$ cat config.mk
export PLATFORM = asap7
export DESIGN_NAME = data_sniffer
export DESIGN_NICKNAME = d
export VERILOG_FILES = /design/src/rtl/data_sniffer_pkg.sv /design/src/rtl/data_sniffer_ser.sv /design/src/rtl/data_sniffer.sv
export SDC_FILE = /design/constraint.sdc
export NUM_CORES = 1
export LEC_CHECK = 0
export BUFFER_PORTS_ARGS = -buffer_cell BUFx3_ASAP7_75t_R
export CAP_MARGIN = 20
export CORE_MARGIN = 1.2
export CORE_UTILIZATION = 62
export CORNER = TC
export DETAILED_ROUTE_END_ITERATION = 10
export MAX_ROUTING_LAYER = M5
export PLACE_DENSITY = 0.83
export SYNTH_ARGS = -nofsm -noshare
export SYNTH_HDL_FRONTEND = slang
export SYNTH_HIERARCHICAL = 1
export SYNTH_MINIMUM_KEEP_SIZE = 0
export SYNTH_SLANG_ARGS = --single-unit
$ cat constraint.sdc
# times in ps, capacitances in fF
create_clock -name clk -period 580 [get_ports clk]
set_input_delay 58 -clock clk [delete_from_list [all_inputs] [get_ports clk]]
set_output_delay 58 -clock clk [all_outputs]
set_load 2 [all_outputs]
$ cat src/rtl/data_sniffer_pkg.sv
// Shared constants, detector state encoding and byte classification
// for the phone-number sniffer.
package data_sniffer_pkg;

    localparam logic [7:0] ZERO  = 8'h30;
    localparam logic [7:0] NINE  = 8'h39;
    localparam logic [7:0] SPACE = 8'h20;

    localparam int DIGITS_DEF = 9;
    localparam int GROUP_DEF  = 3;

    typedef enum logic [1:0] {
        IDLE    = 2'd0,
        COLLECT = 2'd1,
        SEP     = 2'd2,
        SKIP    = 2'd3
    } det_state_t;

    function automatic logic is_digit(input logic [7:0] b);
        return (b >= ZERO) && (b <= NINE);
    endfunction

endpackage

$ cat src/rtl/data_sniffer_ser.sv
// One-entry pending register feeding a serializer that emits the stored
// digits followed by a space terminator, one byte per cycle.
module data_sniffer_ser
    import data_sniffer_pkg::*;
#(
    parameter int DIGITS = DIGITS_DEF
) (
    input  logic                  clk,
    input  logic                  rst,
    input  logic                  confirm,
    input  logic [DIGITS*4-1:0]   digits,
    output logic [7:0]            data_out,
    output logic                  write
);

    localparam int BW = DIGITS * 4;
    localparam int IW = $clog2(DIGITS + 1);

    logic [BW-1:0] pend;
    logic [BW-1:0] shreg;
    logic          pend_full;
    logic          busy;
    logic [IW-1:0] idx;
    logic          load;

    assign load = !busy && pend_full;

    always_ff @(posedge clk) begin
        if (rst) begin
            pend      <= '0;
            pend_full <= 1'b0;
            shreg     <= '0;
            busy      <= 1'b0;
            idx       <= '0;
            data_out  <= 8'h00;
            write     <= 1'b0;
        end else begin
            // A confirm on the same edge as a load refills the slot the load just drained.
            if (confirm) begin
                pend      <= digits;
                pend_full <= 1'b1;
            end else if (load) begin
                pend_full <= 1'b0;
            end

            if (busy) begin
                write <= 1'b1;
                if (idx == IW'(DIGITS)) begin
                    data_out <= SPACE;
                    busy     <= 1'b0;
                end else begin
                    data_out <= ZERO | {4'h0, shreg[BW-1 -: 4]};
                    shreg    <= shreg << 4;
                    idx      <= idx + IW'(1);
                end
            end else if (load) begin
                write    <= 1'b1;
                data_out <= ZERO | {4'h0, pend[BW-1 -: 4]};
                shreg    <= pend << 4;
                idx      <= IW'(1);
                busy     <= 1'b1;
            end else begin
                write <= 1'b0;
            end
        end
    end

endmodule

$ cat src/rtl/data_sniffer.sv
// Streaming detector for digit runs of DIGITS length, optionally split into
// GROUP-sized blocks by single spaces; confirmed numbers go to the serializer.
module data_sniffer
    import data_sniffer_pkg::*;
#(
    parameter int DIGITS = DIGITS_DEF,
    parameter int GROUP  = GROUP_DEF
) (
    input  logic       clk,
    input  logic       rst,
    input  logic       enable,
    input  logic [7:0] data_in,
    output logic [7:0] data_out,
    output logic       write
);

    localparam int BW = DIGITS * 4;
    localparam int CW = $clog2(DIGITS + 1);

    det_state_t    state, state_nxt;
    logic [CW-1:0] count, count_nxt;
    logic [BW-1:0] digits, digits_nxt;
    logic          confirm;
    logic          in_digit;
    logic          in_space;
    logic          on_group;

    assign in_digit = is_digit(data_in);
    assign in_space = (data_in == SPACE);
    assign on_group = ((int'(count) % GROUP) == 0);

    always_ff @(posedge clk) begin
        if (rst) begin
            state  <= IDLE;
            count  <= '0;
            digits <= '0;
        end else begin
            state  <= state_nxt;
            count  <= count_nxt;
            digits <= digits_nxt;
        end
    end

    always_comb begin
        state_nxt  = state;
        count_nxt  = count;
        digits_nxt = digits;
        confirm    = 1'b0;
        if (enable) begin
            case (state)
                IDLE: begin
                    if (in_digit) begin
                        digits_nxt = {digits[BW-5:0], data_in[3:0]};
                        count_nxt  = CW'(1);
                        state_nxt  = COLLECT;
                    end
                end
                COLLECT: begin
                    // A full count takes priority, so a trailing space is a terminator.
                    if (count == CW'(DIGITS)) begin
                        if (in_digit) begin
                            state_nxt = SKIP;
                        end else begin
                            confirm   = 1'b1;
                            state_nxt = IDLE;
                        end
                    end else if (in_digit) begin
                        digits_nxt = {digits[BW-5:0], data_in[3:0]};
                        count_nxt  = count + CW'(1);
                    end else if (in_space && on_group) begin
                        state_nxt = SEP;
                    end else begin
                        state_nxt = IDLE;
                    end
                end
                SEP: begin
                    if (in_digit) begin
                        digits_nxt = {digits[BW-5:0], data_in[3:0]};
                        count_nxt  = count + CW'(1);
                        state_nxt  = COLLECT;
                    end else begin
                        state_nxt = IDLE;
                    end
                end
                SKIP: begin
                    if (!in_digit) begin
                        state_nxt = IDLE;
                    end
                end
                default: state_nxt = IDLE;
            endcase
        end
    end

    data_sniffer_ser #(
        .DIGITS (DIGITS)
    ) u_ser (
        .clk      (clk),
        .rst      (rst),
        .confirm  (confirm),
        .digits   (digits),
        .data_out (data_out),
        .write    (write)
    );

endmodule

# [After elaboration in Yosys (flattened, before gate mapping)]
# Index checks and enable logic that the tools add are counted.
[totals] reg_bits=129 latchBits=0 ram_bits=0 mem_bits_ro=0 input_bits=11 output_inout_bits=9 wordCells=75 mem_count=0
[op_classes] addsub=2 n_mul=0 div_mod_pow=1 order_cmp=2 n_eq_ne=11 shift=0 muxes=34 bitwise_logic=0 n_reduce_logical=15
[op_table] cell="36-bit 2-to-1 mux" n=5
[op_table] cell="36-bit one-hot mux with 2 select lines" n=1
[op_table] cell="32-bit zero test" n=1
[op_table] cell="5-bit by 3-bit modulo with 32-bit output, second input constant" n=1
[op_table] cell="4-bit 2-to-1 mux" n=6
[op_table] cell="8-bit 2-to-1 mux" n=2
[op_table] cell="2-bit 2-to-1 mux" n=6
[op_table] cell="4-bit one-hot mux with 3 select lines" n=1
[op_table] cell="1-bit 2-to-1 mux" n=11
[op_table] cell="4-bit by 1-bit adder with 4-bit output, second input constant" n=2
[op_table] cell="4-bit == test, second input constant" n=2
[op_table] cell="8-bit by 6-bit == test with 1-bit output, second input constant" n=1
[op_table] cell="8-bit by 6-bit >= comparator with 1-bit output, second input constant" n=1
[op_table] cell="8-bit by 6-bit less-or-equal comparator with 1-bit output, second input constant" n=1
[op_table] cell="2-bit != test, second input constant" n=4
[op_table] cell="2-bit one-hot mux with 4 select lines" n=1
[op_table] cell="4-bit AND reduction" n=2
[op_table] cell="2-bit nonzero test" n=3
[op_table] cell="5-bit 2-to-1 mux" n=1
[op_table] cell="2-bit == test, second input constant" n=2
[op_table] cell="1-bit logical AND" n=3
[op_table] cell="3-bit != test, second input constant" n=1
[op_table] cell="3-bit AND reduction" n=1
[op_table] cell="3-bit nonzero test" n=1
[op_table] cell="other kinds (5)" n=5

# [Longest topological paths before layout]
# Gate-level depths: netlist (run 1).
[depth] word_depth=7 depth_mapped=8 ltp_nobuf=7

# [Cells and area by module]
# Netlist (run 1), hierarchy kept.
[by_module_without_submodules] module="data_sniffer_ser" instances=1 cells_per_inst=473 area_each_um2=65.843 seq_area_each_um2=23.620
[by_module_without_submodules] module="data_sniffer" instances=1 cells_per_inst=219 area_each_um2=28.446 seq_area_each_um2=12.247

# [Worst setup path before layout (run 1)]
# Ideal clock, no wire load.
[synth_path] path_kind="register to register" start="reg count[1]" end="reg u_ser.pend[13]" setup_ps=20.2 arrival_ps=297.8 required_time_ps=559.8 setup_slack_ps=262.0 stages_incl_launch_ff=9 path_buffers=1 synth_period_minus_slack_ps=318.0 cell_sequence="DFFHQNx1 > INVx1 > OR4x1 > NOR2x1 > AND4x1 > INVx1 > BUFx2 > NAND2x1 > OA211x2"
[synth_between] elab_chain_cells=4
[synth_rtl] item="start: declaration" line_no="data_sniffer.sv:21" text="logic [CW-1:0] count, count_nxt;"
[synth_rtl] item="start signal: assignment" line_no="data_sniffer.sv:39" text="count <= count_nxt;"
[synth_rtl] item="4-bit == test" line_no="data_sniffer.sv:60" text="if (count == CW'(DIGITS)) begin"
[synth_rtl] item="1-bit 2-to-1 mux" line_no="data_sniffer.sv:60"
[synth_rtl] item="1-bit 2-to-1 mux" line_no="data_sniffer.sv:50" text="case (state)"
[synth_rtl] item="1-bit 2-to-1 mux" line_no="data_sniffer.sv:49" text="if (enable) begin"
[synth_rtl] item="via confirm" line_no="data_sniffer.sv:23" text="logic confirm;"
[synth_rtl] item="end signal: assignment" line_no="data_sniffer_ser.sv:40" text="pend <= digits;"
[synth_rtl] item="end: declaration" line_no="data_sniffer_ser.sv:19" text="logic [BW-1:0] pend;"
# The timed path passes the listed nets, and every way through them passes these cells.
# A chain may end at the register's enable or synchronous reset.

# [Worst setup path in the final report (run 1)]
[layout_path] start="reg count[1]" end="reg u_ser.pend[27]"
# Same word-level chain as after synthesis.

==> summary.md, run 1 <==
| Metric | Value |
|---|---|
| Result of the run | `complete, no violations` |
| Transition time of the tightest slew-check pin | `292 ps` |
| Clock tree from TritonCTS | `done` |
| Top post-synthesis cells by count | `123 x DFFHQNx1_ASAP7_75t_R, 119 x INVx1_ASAP7_75t_R, 86 x OA211x2_ASAP7_75t_R, 71 x NAND2x1_ASAP7_75t_R, 38 x AO21x1_ASAP7_75t_R` |
| Yosys Warn Count | `33` |
| Number of filler cells placed in the layout | `approximately 660` |
| Fin crit period | `just under 400 ps` |
| Total routed wirelength | `about 1.5 mm` |
| Antenna diode count | `0` |
| Uppermost layer routed | `M5` |
| Quantity of hold-fixing buffers added after cts | `0` |
| Width of the die | `14.7 um` |
| Largest fanout on the critical path | `32` |
| Clock Skew | `about 5.7 ps` |
| Total power draw | `0.543 mW` |
| Post-cts repair resize count | `0` |
| Global-route wire length before repair | `between 2 and 2.5 mm` |
| Worst-skew pair later-pin latency | `83 ps` |
| VDD IR-drop max | `2210 uV` |
| Count of buffers from port buffering | `17` |
| Row count | `45` |
| Clock-pin transition on the worst setup and hold timing paths | `15 ps` |
| Num ports | `20` |
| Number of max-slew violations in the final report | `0` |
| Flop and latch count out of synthesis | `123` |
| Leakage power total | `between 90 and 100 nW` |
| Residual DRC count | `0` |
| Number of setup violations in the final report | `0` |
| Number of hold violations in the final report | `0` |
| Buffer type at the clock tree root | `BUFx4_ASAP7_75t_R` |
| Number of search-and-repair iterations in the first detailed-routing pass | `4` |
| Mean Syn Cell Area | `around 0.14 um^2` |
| Type of the setup path with the least slack | `reg2reg` |
| Number of levels in the clock H-tree | `4` |
| Routed via count divided by cell count | `7.70` |
| Final #Nets | `just under 700` |
| HPWL after detailed placement | `915 um` |
| Layout Utilization | `65.4%` |
| Routed M3 length | `756 um` |
| Setup total negative slack | `0 ps` |
| Post-DRT Antenna Nets | `0` |
| Total standard cell area after synthesis | `94.3 um^2` |
| Leading area contributor after synthesis | `DFFHQNx1_ASAP7_75t_R` |
| Worst slew margin | `8.64%` |
| # clock sinks | `123` |
| Synth cell types | `37` |
| Cell area power density | `5580 nW/um^2` |
| M4 WL | `132 um` |
| Largest stage delay, worst path | `74 ps` |
| Maximum clock frequency | `about 2600 MHz` |
| Number of global-route vias before repair | `about 5500` |
| Placer Congestion | `around 0.58` |
| Pin count of the biggest net entering global routing | `77` |
| Fraction of layout instances using a drive strength above 1 | `~33%` |
| Vias | `5915` |
| CP required | `648 ps` |
| Setup repair after global routing missed its margin | `no` |
| Overall die area | `217 um^2` |
| Most repeated cell in the gate-level netlist after synthesis | `DFFHQNx1_ASAP7_75t_R` |
| Synth area leaders | `DFFHQNx1_ASAP7_75t_R 38%, OA211x2_ASAP7_75t_R 11%, AO211x2_ASAP7_75t_R 6.9%` |
| Starting density of the core | `a little over three fifths` |
| Worst path slowest cell | `DFFHQNx1_ASAP7_75t_R` |
| Number of buffers inserted to repair setup after CTS | `0` |
| Aggregate global routing overflow | `0` |
| Wire length on M2 | `606 um` |
| Final clock period utilization by the worst path | `66.5%` |
| Startpoint class of the critical path | `flip-flop` |
| Cell breakdown of the critical path | `INVx1, OR4x1, NOR2x1, AND4x1, INVx2, BUFx3, NAND2x1, OA211x2` |
| CTS Buf Count | `17` |
| Routed length per placed instance | `roughly 2.0 um` |
| Element type at the critical path end | `flip-flop` |
| Data arrival, critical path | `453 ps` |
| Buffer levels on the longest clock path | `2` |
| Area growth from synthesis to layout | `3.29%` |
| Area of the placeable core | `~150 um^2` |
| Minimum setup slack among reg-to-reg paths | `195 ps` |
| Y dimension of the die | `around 15 um` |
| Fraction of registers with async set or reset after synthesis | `0%` |
| Number of violations of the max-capacitance limit | `0` |
| Post-synthesis sequential area ratio | `38.0%` |
| Area share of the leading cell type in the synthesized netlist | `38.0%` |
| Gate Count Post-Synth | `slightly below 700` |
| Tot GR Track Use | `11.4%` |
| Path category of the worst min-delay check | `in2reg` |
| Most instantiated flip-flop cell in the synthesis netlist | `DFFHQNx1_ASAP7_75t_R` |
| Starting DRC count in detailed routing | `210` |
-- cell type report --
cell class	count	area, um^2	area share (%)
Multi-Input combinational cell	380	46.4	47.6
Sequential cell	123	35.9	36.8
Inverter	122	5.39	5.54
Clock buffer	25	4.80	4.93
Tap cell	90	2.62	2.69
Timing Repair Buffer	22	1.92	1.98
Clock inverter	4	0.292	0.299
Tie cell	2	0.0875	0.0898
-- worst max-delay path: cells and delay by family, from the launching register on --
kind	cells	cell delay, ps
and+or+nand+nor	4	134
buffers and inverters	3	122
AOI/OAI and AO/OA	1	28
DFF	1	74
-- power by group --
group | switching, mW | internal [mW] | total [mW]
Clock | 0.100 | 0.170 | 0.270
Combinational | 0.0100 | 0.00607 | 0.0161
Sequential | 0.00147 | 0.255 | 0.257
-- through the flow --
stage | hold slack, ps | std cells | setup slack, ps | instance area [um^2]
CTS | 3.21 | 768 | 204 | 97.4
global placement | 53.7 | 739 | 210 | 92.3
detailed placement | 54.3 | 739 | 201 | 92.3
finish | 6.12 | 768 | 195 | 97.4
floorplan | 51.8 | 693 | 262 | 94.3
global route | 2.25 | 768 | 187 | 97.4
-- placed cells by master, fill, tap and decap left out, types with 2 or more instances in the layout --
master                count
INVx2_ASAP7_75t_R         4
AND5x1_ASAP7_75t_R       12
AND4x1_ASAP7_75t_R        5
BUFx4f_ASAP7_75t_R        5
BUFx3_ASAP7_75t_R        22
AND2x4_ASAP7_75t_R        2
OAI21x1_ASAP7_75t_R       3
BUFx10_ASAP7_75t_R       18
OR4x1_ASAP7_75t_R        27
AOI211x1_ASAP7_75t_R      3
OR4x2_ASAP7_75t_R         5
TIELOx1_ASAP7_75t_R       2
AND3x1_ASAP7_75t_R        4
XOR2x2_ASAP7_75t_R        3
INVx3_ASAP7_75t_R         4
OR3x1_ASAP7_75t_R        29
NAND2x1_ASAP7_75t_R      71
AOI21x1_ASAP7_75t_R       5
AO32x1_ASAP7_75t_R        4
OA211x2_ASAP7_75t_R      86
INVx1_ASAP7_75t_R       118
NOR2x1_ASAP7_75t_R       13
AO211x2_ASAP7_75t_R      28
OA21x2_ASAP7_75t_R       12
AND5x2_ASAP7_75t_R       19
AO21x1_ASAP7_75t_R       38
DFFHQNx1_ASAP7_75t_R    122
AND2x2_ASAP7_75t_R        3
-- path summary, 6_finish.rpt --
check                          from                end  cells past startpoint
setup / recovery           count[1]     u_ser/pend[27]                      8
hold / removal                  rst           count[0]                      2
setup reg to reg           count[1]     u_ser/pend[27]                      8
hold reg to reg   u_ser/data_out[5]  u_ser/data_out[5]                      1
-- registers in the layout (all words and copies together), names as in the netlist --
name and flops:
digits 36, u_ser/pend 36, u_ser/shreg 32, u_ser/data_out 6, count 4, u_ser/idx 4, state 2, u_ser/busy 1
u_ser/pend_full 1, u_ser/write 1
-- cell families (layout without fill, tap and decap cells) --
family                    Yosys count  after routing  share of synthesized area, %
and+or+nand+nor                   195            195                          23.6
buffers and inverters             188            173                          12.7
AOI/OAI and AO/OA                 182            182                          25.1
DFF                               123            123                          38.0
xor gates and xnor gates            3              3                         0.510
other                               1              2                        0.0464
-- routing by layer --
layer	vias to the layer above	GRT usage [%]
M4	24	2.84
M5	0	2.04
M1	2358	-
M3	313	17.8
M6	0	-
M7	-	-
M2	3220	20.0
Power figures use the tool's default switching activity.
==> inputs of run 2 (changes only) <==
CORE_UTILIZATION = 56   (was 62)
PLACE_DENSITY = 0.79   (was 0.83)
clock period = 310 ps   (was 580 ps; I/O delays follow)
==> run 2 against run 1 <==
Compared with the run above: global-route usage shrank 0.28 points; sequential cell count is the same; largest power group unchanged; highest routed layer unchanged; via count rose by 2.5%; wire length increased by 5.0%.
==> summary.md, run 2 (synthesized netlist as in run 1, its figures left out) <==
| Metric | Value |
|---|---|
| Placed instance count | `760` |
| Element type at the critical path end | `flip-flop` |
| Worst slew margin | `55.4%` |
| Clock-pin transition on the worst setup and hold timing paths | `15 ps` |
| Aggregate global routing overflow | `0` |
| Pin count of the biggest net entering global routing | `44` |
| Starting DRC count in detailed routing | `191` |
| Most common cell after layout, fill and taps aside | `DFFHQNx1_ASAP7_75t_R` |
| Vias | `6060` |
| Y dimension of the die | `15.4 um` |
| Post-DRT Antenna Nets | `0` |
| Global-route wire length before repair | `between 2 and 3 mm` |
| Antenna diode count | `0` |
| Largest stage delay, worst path | `58 ps` |
| Maximum clock frequency | `3320 MHz` |
| Num ports | `20` |
| Starting density of the core | `57.6%` |
| Clock Skew | `5.47 ps` |
| Setup repair after global routing missed its margin | `no` |
| Number of violations of the max-capacitance limit | `0` |
| Final standard cell count with taps included and fillers excluded | `806` |
| Count of buffers from port buffering | `17` |
| CTS Buf Count | `17` |
| Area growth from synthesis to layout | `7.42%` |
| Minimum setup slack among reg-to-reg paths | `9 ps` |
| # clock sinks | `123` |
| Row count | `47` |
| Clock tree from TritonCTS | `done` |
| Startpoint class of the critical path | `flip-flop` |
| Cell breakdown of the critical path | `INVx2, OR4x1, BUFx3, AO21x1, BUFx4f, AO21x1, OA211x2` |
| Transition time of the tightest slew-check pin | `143 ps` |
| Fin crit period | `301 ps` |
| Path category of the worst min-delay check | `in2reg` |
| Number of levels in the clock H-tree | `4` |
| M4 WL | `~120 um` |
| Number of hold violations in the final report | `0` |
| Routed length per placed instance | `1.97 um` |
| Cell area power density | `11000 nW/um^2` |
| Tot GR Track Use | `11.2%` |
| Cell occurring most often along the worst timing path | `AO21x1_ASAP7_75t_R` |
| Residual DRC count | `0` |
| Layout Utilization | `61.8%` |
| Overall die area | `236 um^2` |
| Number of global-route vias before repair | `roughly 5700` |
| Width of the die | `about 15 um` |
| Number of max-slew violations in the final report | `0` |
| Number of search-and-repair iterations in the first detailed-routing pass | `4` |
| Data arrival, critical path | `378 ps` |
| Commonest non-fill, non-tap cells in the layout | `122 x DFFHQNx1_ASAP7_75t_R, 118 x INVx1_ASAP7_75t_R, 86 x OA211x2_ASAP7_75t_R` |
| Type of the setup path with the least slack | `reg2reg` |
| Routed via count divided by cell count | `7.52` |
| Area of the placeable core | `roughly 160 um^2` |
| HPWL after detailed placement | `roughly 990 um` |
| Result of the run | `complete, no violations` |
| Final clock period utilization by the worst path | `97.2%` |
| Worst-skew pair later-pin latency | `85 ps` |
| Leading registers by flop count | `digits x36, u_ser/pend x36, u_ser/shreg x32` |
| Fraction of layout instances using a drive strength above 1 | `35.8%` |
| Final #Nets | `slightly above 700` |
| Routed M3 length | `just under 800 um` |
| Buffer levels on the longest clock path | `2` |
| VDD IR-drop max | `3620 uV` |
| Leakage power total | `roughly 100 nW` |
| Wire length on M2 | `662 um` |
| Placer Congestion | `0.570` |
| CP required | `approximately 390 ps` |
| Worst path slowest cell | `DFFHQNx1_ASAP7_75t_R` |
| Largest fanout on the critical path | `43` |
| Number of buffers inserted to repair setup after CTS | `0` |
| Number of setup violations in the final report | `0` |
| Total routed wirelength | `1.59 mm` |
| Buffer type at the clock tree root | `BUFx4_ASAP7_75t_R` |
## run 2: area by class of cell
type / count / area (um^2)
inverter: 122 / 5.39
multi-input combinational: 380 / 46.4
timing repair buffer: 53 / 4.64
clock buffer: 27 / 5.73
tap: 94 / 2.74
sequential: 123 / 35.9
tie: 2 / 0.0875
clock inverter: 5 / 0.423
fill: 741 / 62.5
## run 2: worst max-delay path: cells and delay by family, from the launching register on
family                 cells  cell delay, ps
buffers and inverters      3              76
AOI/OAI and AO/OA          3             101
and+or+nand+nor            1              43
DFF                        1              58
## run 2: repair_timing
action / CTS / global route
hold buffers: 13 / 1
endpoints found under the setup margin: 0 / 21
endpoints found under the hold margin: 16 / 1
resized for setup: 0 / 2
## run 2: path summary, 6_finish.rpt
kind                      from           endpoint  cells after the start
min                 data_in[4]           state[0]                      3
max                   count[2]         digits[32]                      7
min reg2reg  u_ser/data_out[5]  u_ser/data_out[5]                      1
max reg2reg           count[2]         digits[32]                      7
## run 2: per-stage QoR
stage / hold WS, ps / setup TNS (ps) / power [mW] / setup WS (ps) / instance area, um^2
6_report: 5.17 / 0 / 1.11 / 8.76 / 101
5_1_grt: 0.255 / 0 / 1.13 / 2.17 / 101
4_1_cts: 0.462 / 0 / 1.11 / 7.48 / 101
3_5_place_dp: 55.1 / 0 / 0.526 / 14.0 / 94.1
3_3_place_gp: 53.8 / 0 / 0.525 / 16.3 / 94.1
2_1_floorplan: 26.7 / -241 / 0.521 / -7.99 / 94.3
## run 2: where the power goes
part	switching (mW)	internal (mW)	total (mW)
registers	0.00258	0.477	0.480
clock network	0.202	0.393	0.595
logic	0.0200	0.0147	0.0348
total	0.224	0.885	1.11
## run 2: per-layer routing
layer	share of wire, %	global-route usage, %	up-vias
M2	42	20.5	3298
M4	7.5	2.65	30
M5	1.4	2.18	0
M1	-	-	2423
M3	49	16.5	309
M7	0	-	-
M6	0	-	0
==> inputs of run 3 (changes only) <==
BUFFER_PORTS_ARGS = -buffer_cell BUFx2_ASAP7_75t_R   (was -buffer_cell BUFx3_ASAP7_75t_R)
==> run 3 against run 2 <==
Compared with the run above: die area unchanged; final cell count down 0.74%; design area about the same; sequential cell count unchanged; maximum frequency up 1.4%; critical path depth down 1; largest cell class unchanged.
==> summary.md, run 3 (synthesized netlist as in run 1, its figures left out) <==
| Metric | Value |
|---|---|
| Fin crit period | `297 ps` |
| Number of levels in the clock H-tree | `4` |
| Register area | `35.9 um^2` |
| Starting DRC count in detailed routing | `188` |
| VDD IR-drop max | `4020 uV` |
| Worst path slowest cell | `NAND2x2_ASAP7_75t_R` |
| Clock-pin transition on the worst setup and hold timing paths | `between 10 and 15 ps` |
| Placer Congestion | `0.565` |
| Final clock period utilization by the worst path | `95.8%` |
| Number of filler cells placed in the layout | `770` |
| Overall die area | `~240 um^2` |
| Switching power as a share of total power | `19.3%` |
| Maximum clock frequency | `3370 MHz` |
| Clock tree from TritonCTS | `done` |
| Result of the run | `complete, no violations` |
| Leakage power total | `~100 nW` |
| Starting density of the core | `57.6%` |
| Routed length per placed instance | `1.95 um` |
| Leading registers by flop count | `digits x36, u_ser/pend x36, u_ser/shreg x32` |
| Startpoint class of the critical path | `flip-flop` |
| Most common cell after layout, fill and taps aside | `DFFHQNx1_ASAP7_75t_R` |
| NetSw | `0.221 mW` |
| Y dimension of the die | `15.4 um` |
| Area of all placed cells without fillers | `101 um^2` |
| Share of total power in combinational logic | `2.9%` |
| Routed M3 length | `around 790 um` |
| Cell breakdown of the critical path | `INVx2, OR4x1, BUFx3, AO21x1, NAND2x2, OA211x2` |
| Clock Skew | `7.28 ps` |
| M4 WL | `100 um` |
| Final standard cell count with taps included and fillers excluded | `800` |
| Number of global-route vias before repair | `roughly 5600` |
| Aggregate global routing overflow | `0` |
| Final-layout worst hold slack | `8.16 ps` |
| Final #Nets | `about 700` |
| Largest stage delay, worst path | `between 60 and 70 ps` |
| Pin count of the biggest net entering global routing | `45` |
| Commonest non-fill, non-tap cells in the layout | `122 x DFFHQNx1_ASAP7_75t_R, 118 x INVx1_ASAP7_75t_R, 86 x OA211x2_ASAP7_75t_R` |
| Worst-skew pair later-pin latency | `85 ps` |
| Num ports | `20` |
| Uppermost layer routed | `M5` |
| Buffer type at the clock tree root | `BUFx4_ASAP7_75t_R` |
| CP required | `379 ps` |
| Total power draw | `about 1.1 mW` |
| Data arrival, critical path | `366 ps` |
| Vias | `5995` |
| Area of the multi-input gates | `46.4 um^2` |
| Area of the placeable core | `164 um^2` |
| Width of the die | `15.4 um` |
| Path category of the worst min-delay check | `in2reg` |
| Number of violations of the max-capacitance limit | `0` |
| # clock sinks | `123` |
| Tot GR Track Use | `10.7%` |
| Element type at the critical path end | `flip-flop` |
| Placed instance count | `758` |
| Wire length on M2 | `663 um` |
| CTS Buf Count | `17` |
| Buffer levels on the longest clock path | `2` |
| Worst slew margin | `58.6%` |
| HPWL after detailed placement | `1.00 mm` |
| Power share of the sequential group | `41.8%` |
| Setup repair after global routing missed its margin | `no` |
| Largest fanout on the critical path | `37` |
| Antenna diode count | `0` |
| Type of the setup path with the least slack | `reg2reg` |
| Count of buffers from port buffering | `17` |
| Global-route wire length before repair | `2.57 mm` |
| Number of hold violations in the final report | `0` |
| Total routed wirelength | `1.56 mm` |
| Number of setup violations in the final report | `0` |
| Post-DRT Antenna Nets | `0` |
| Instance area at placement | `between 90 and 100 um^2` |
| Number of max-slew violations in the final report | `0` |
| Area growth from synthesis to layout | `7.39%` |
| Fraction of layout instances using a drive strength above 1 | `35.3%` |
| Residual DRC count | `0` |
| Cell area power density | `11300 nW/um^2` |
| Number of search-and-repair iterations in the first detailed-routing pass | `4` |
| Internal power of the cells | `0.926 mW` |
| Clock share of power | `55.2%` |
| Routed via count divided by cell count | `7.49` |
| Row count | `47` |
| Transition time of the tightest slew-check pin | `132 ps` |
run 3: what timing repair did:
item / in CTS / in global routing
endpoints found under the hold margin: 9 / 2
setup buffers: 0 / 0
setup endpoints to repair: 0 / 0
resized for setup: 0 / 0
hold buffers: 8 / 2
run 3: power groups by stage:
stage | logic [mW] | clock network, mW | registers, mW
floorplan | 0.0271 | 0 | 0.494
global placement | 0.0303 | 0 | 0.494
detailed placement | 0.0312 | 0 | 0.494
CTS | 0.0328 | 0.636 | 0.480
global route | 0.0350 | 0.650 | 0.480
finish | 0.0335 | 0.634 | 0.480
run 3: through the flow:
stage | util [%] | setup TNS [ps] | setup slack (ps)
after floorplan | - | -241 | -7.99
after global placement | 57.3 | 0 | 20.1
after detailed placement | 57.3 | 0 | 11.5
after CTS | 61.7 | 0 | 14.0
after global routing | 61.8 | 0 | 6.22
final | 61.8 | 0 | 13.0
run 3: worst max-delay path: cells and delay by family (launching register included):
family | cells | cell delay [ps]
compound gates | 2 | 77
buf+inv | 2 | 36
flops | 1 | 59
simple gates | 2 | 106
run 3: layout make-up:
type	instances	area share, %
Tie cell	2	0.0864
Multi-Input combinational cell	380	45.8
Inverter	122	5.33
Clock inverter	4	0.288
Tap cell	94	2.71
Clock buffer	28	6.26
Timing Repair Buffer	47	4.07
Sequential cell	123	35.4
run 3: metal layers:
layer	global-route usage [%]	vias to the layer above
M2	19.3	3310
M6	-	0
M7	-	-
M5	1.47	0
M1	-	2411
M3	16.2	253
M4	2.85	21
run 3: worst paths after layout:
check        slack, ps                 to         startpoint  cells past startpoint
max                 13         digits[31]           count[2]                      6
min                  8           state[0]         data_in[5]                      3
max reg2reg         13         digits[31]           count[2]                      6
min reg2reg         55  u_ser/data_out[5]  u_ser/data_out[5]                      1
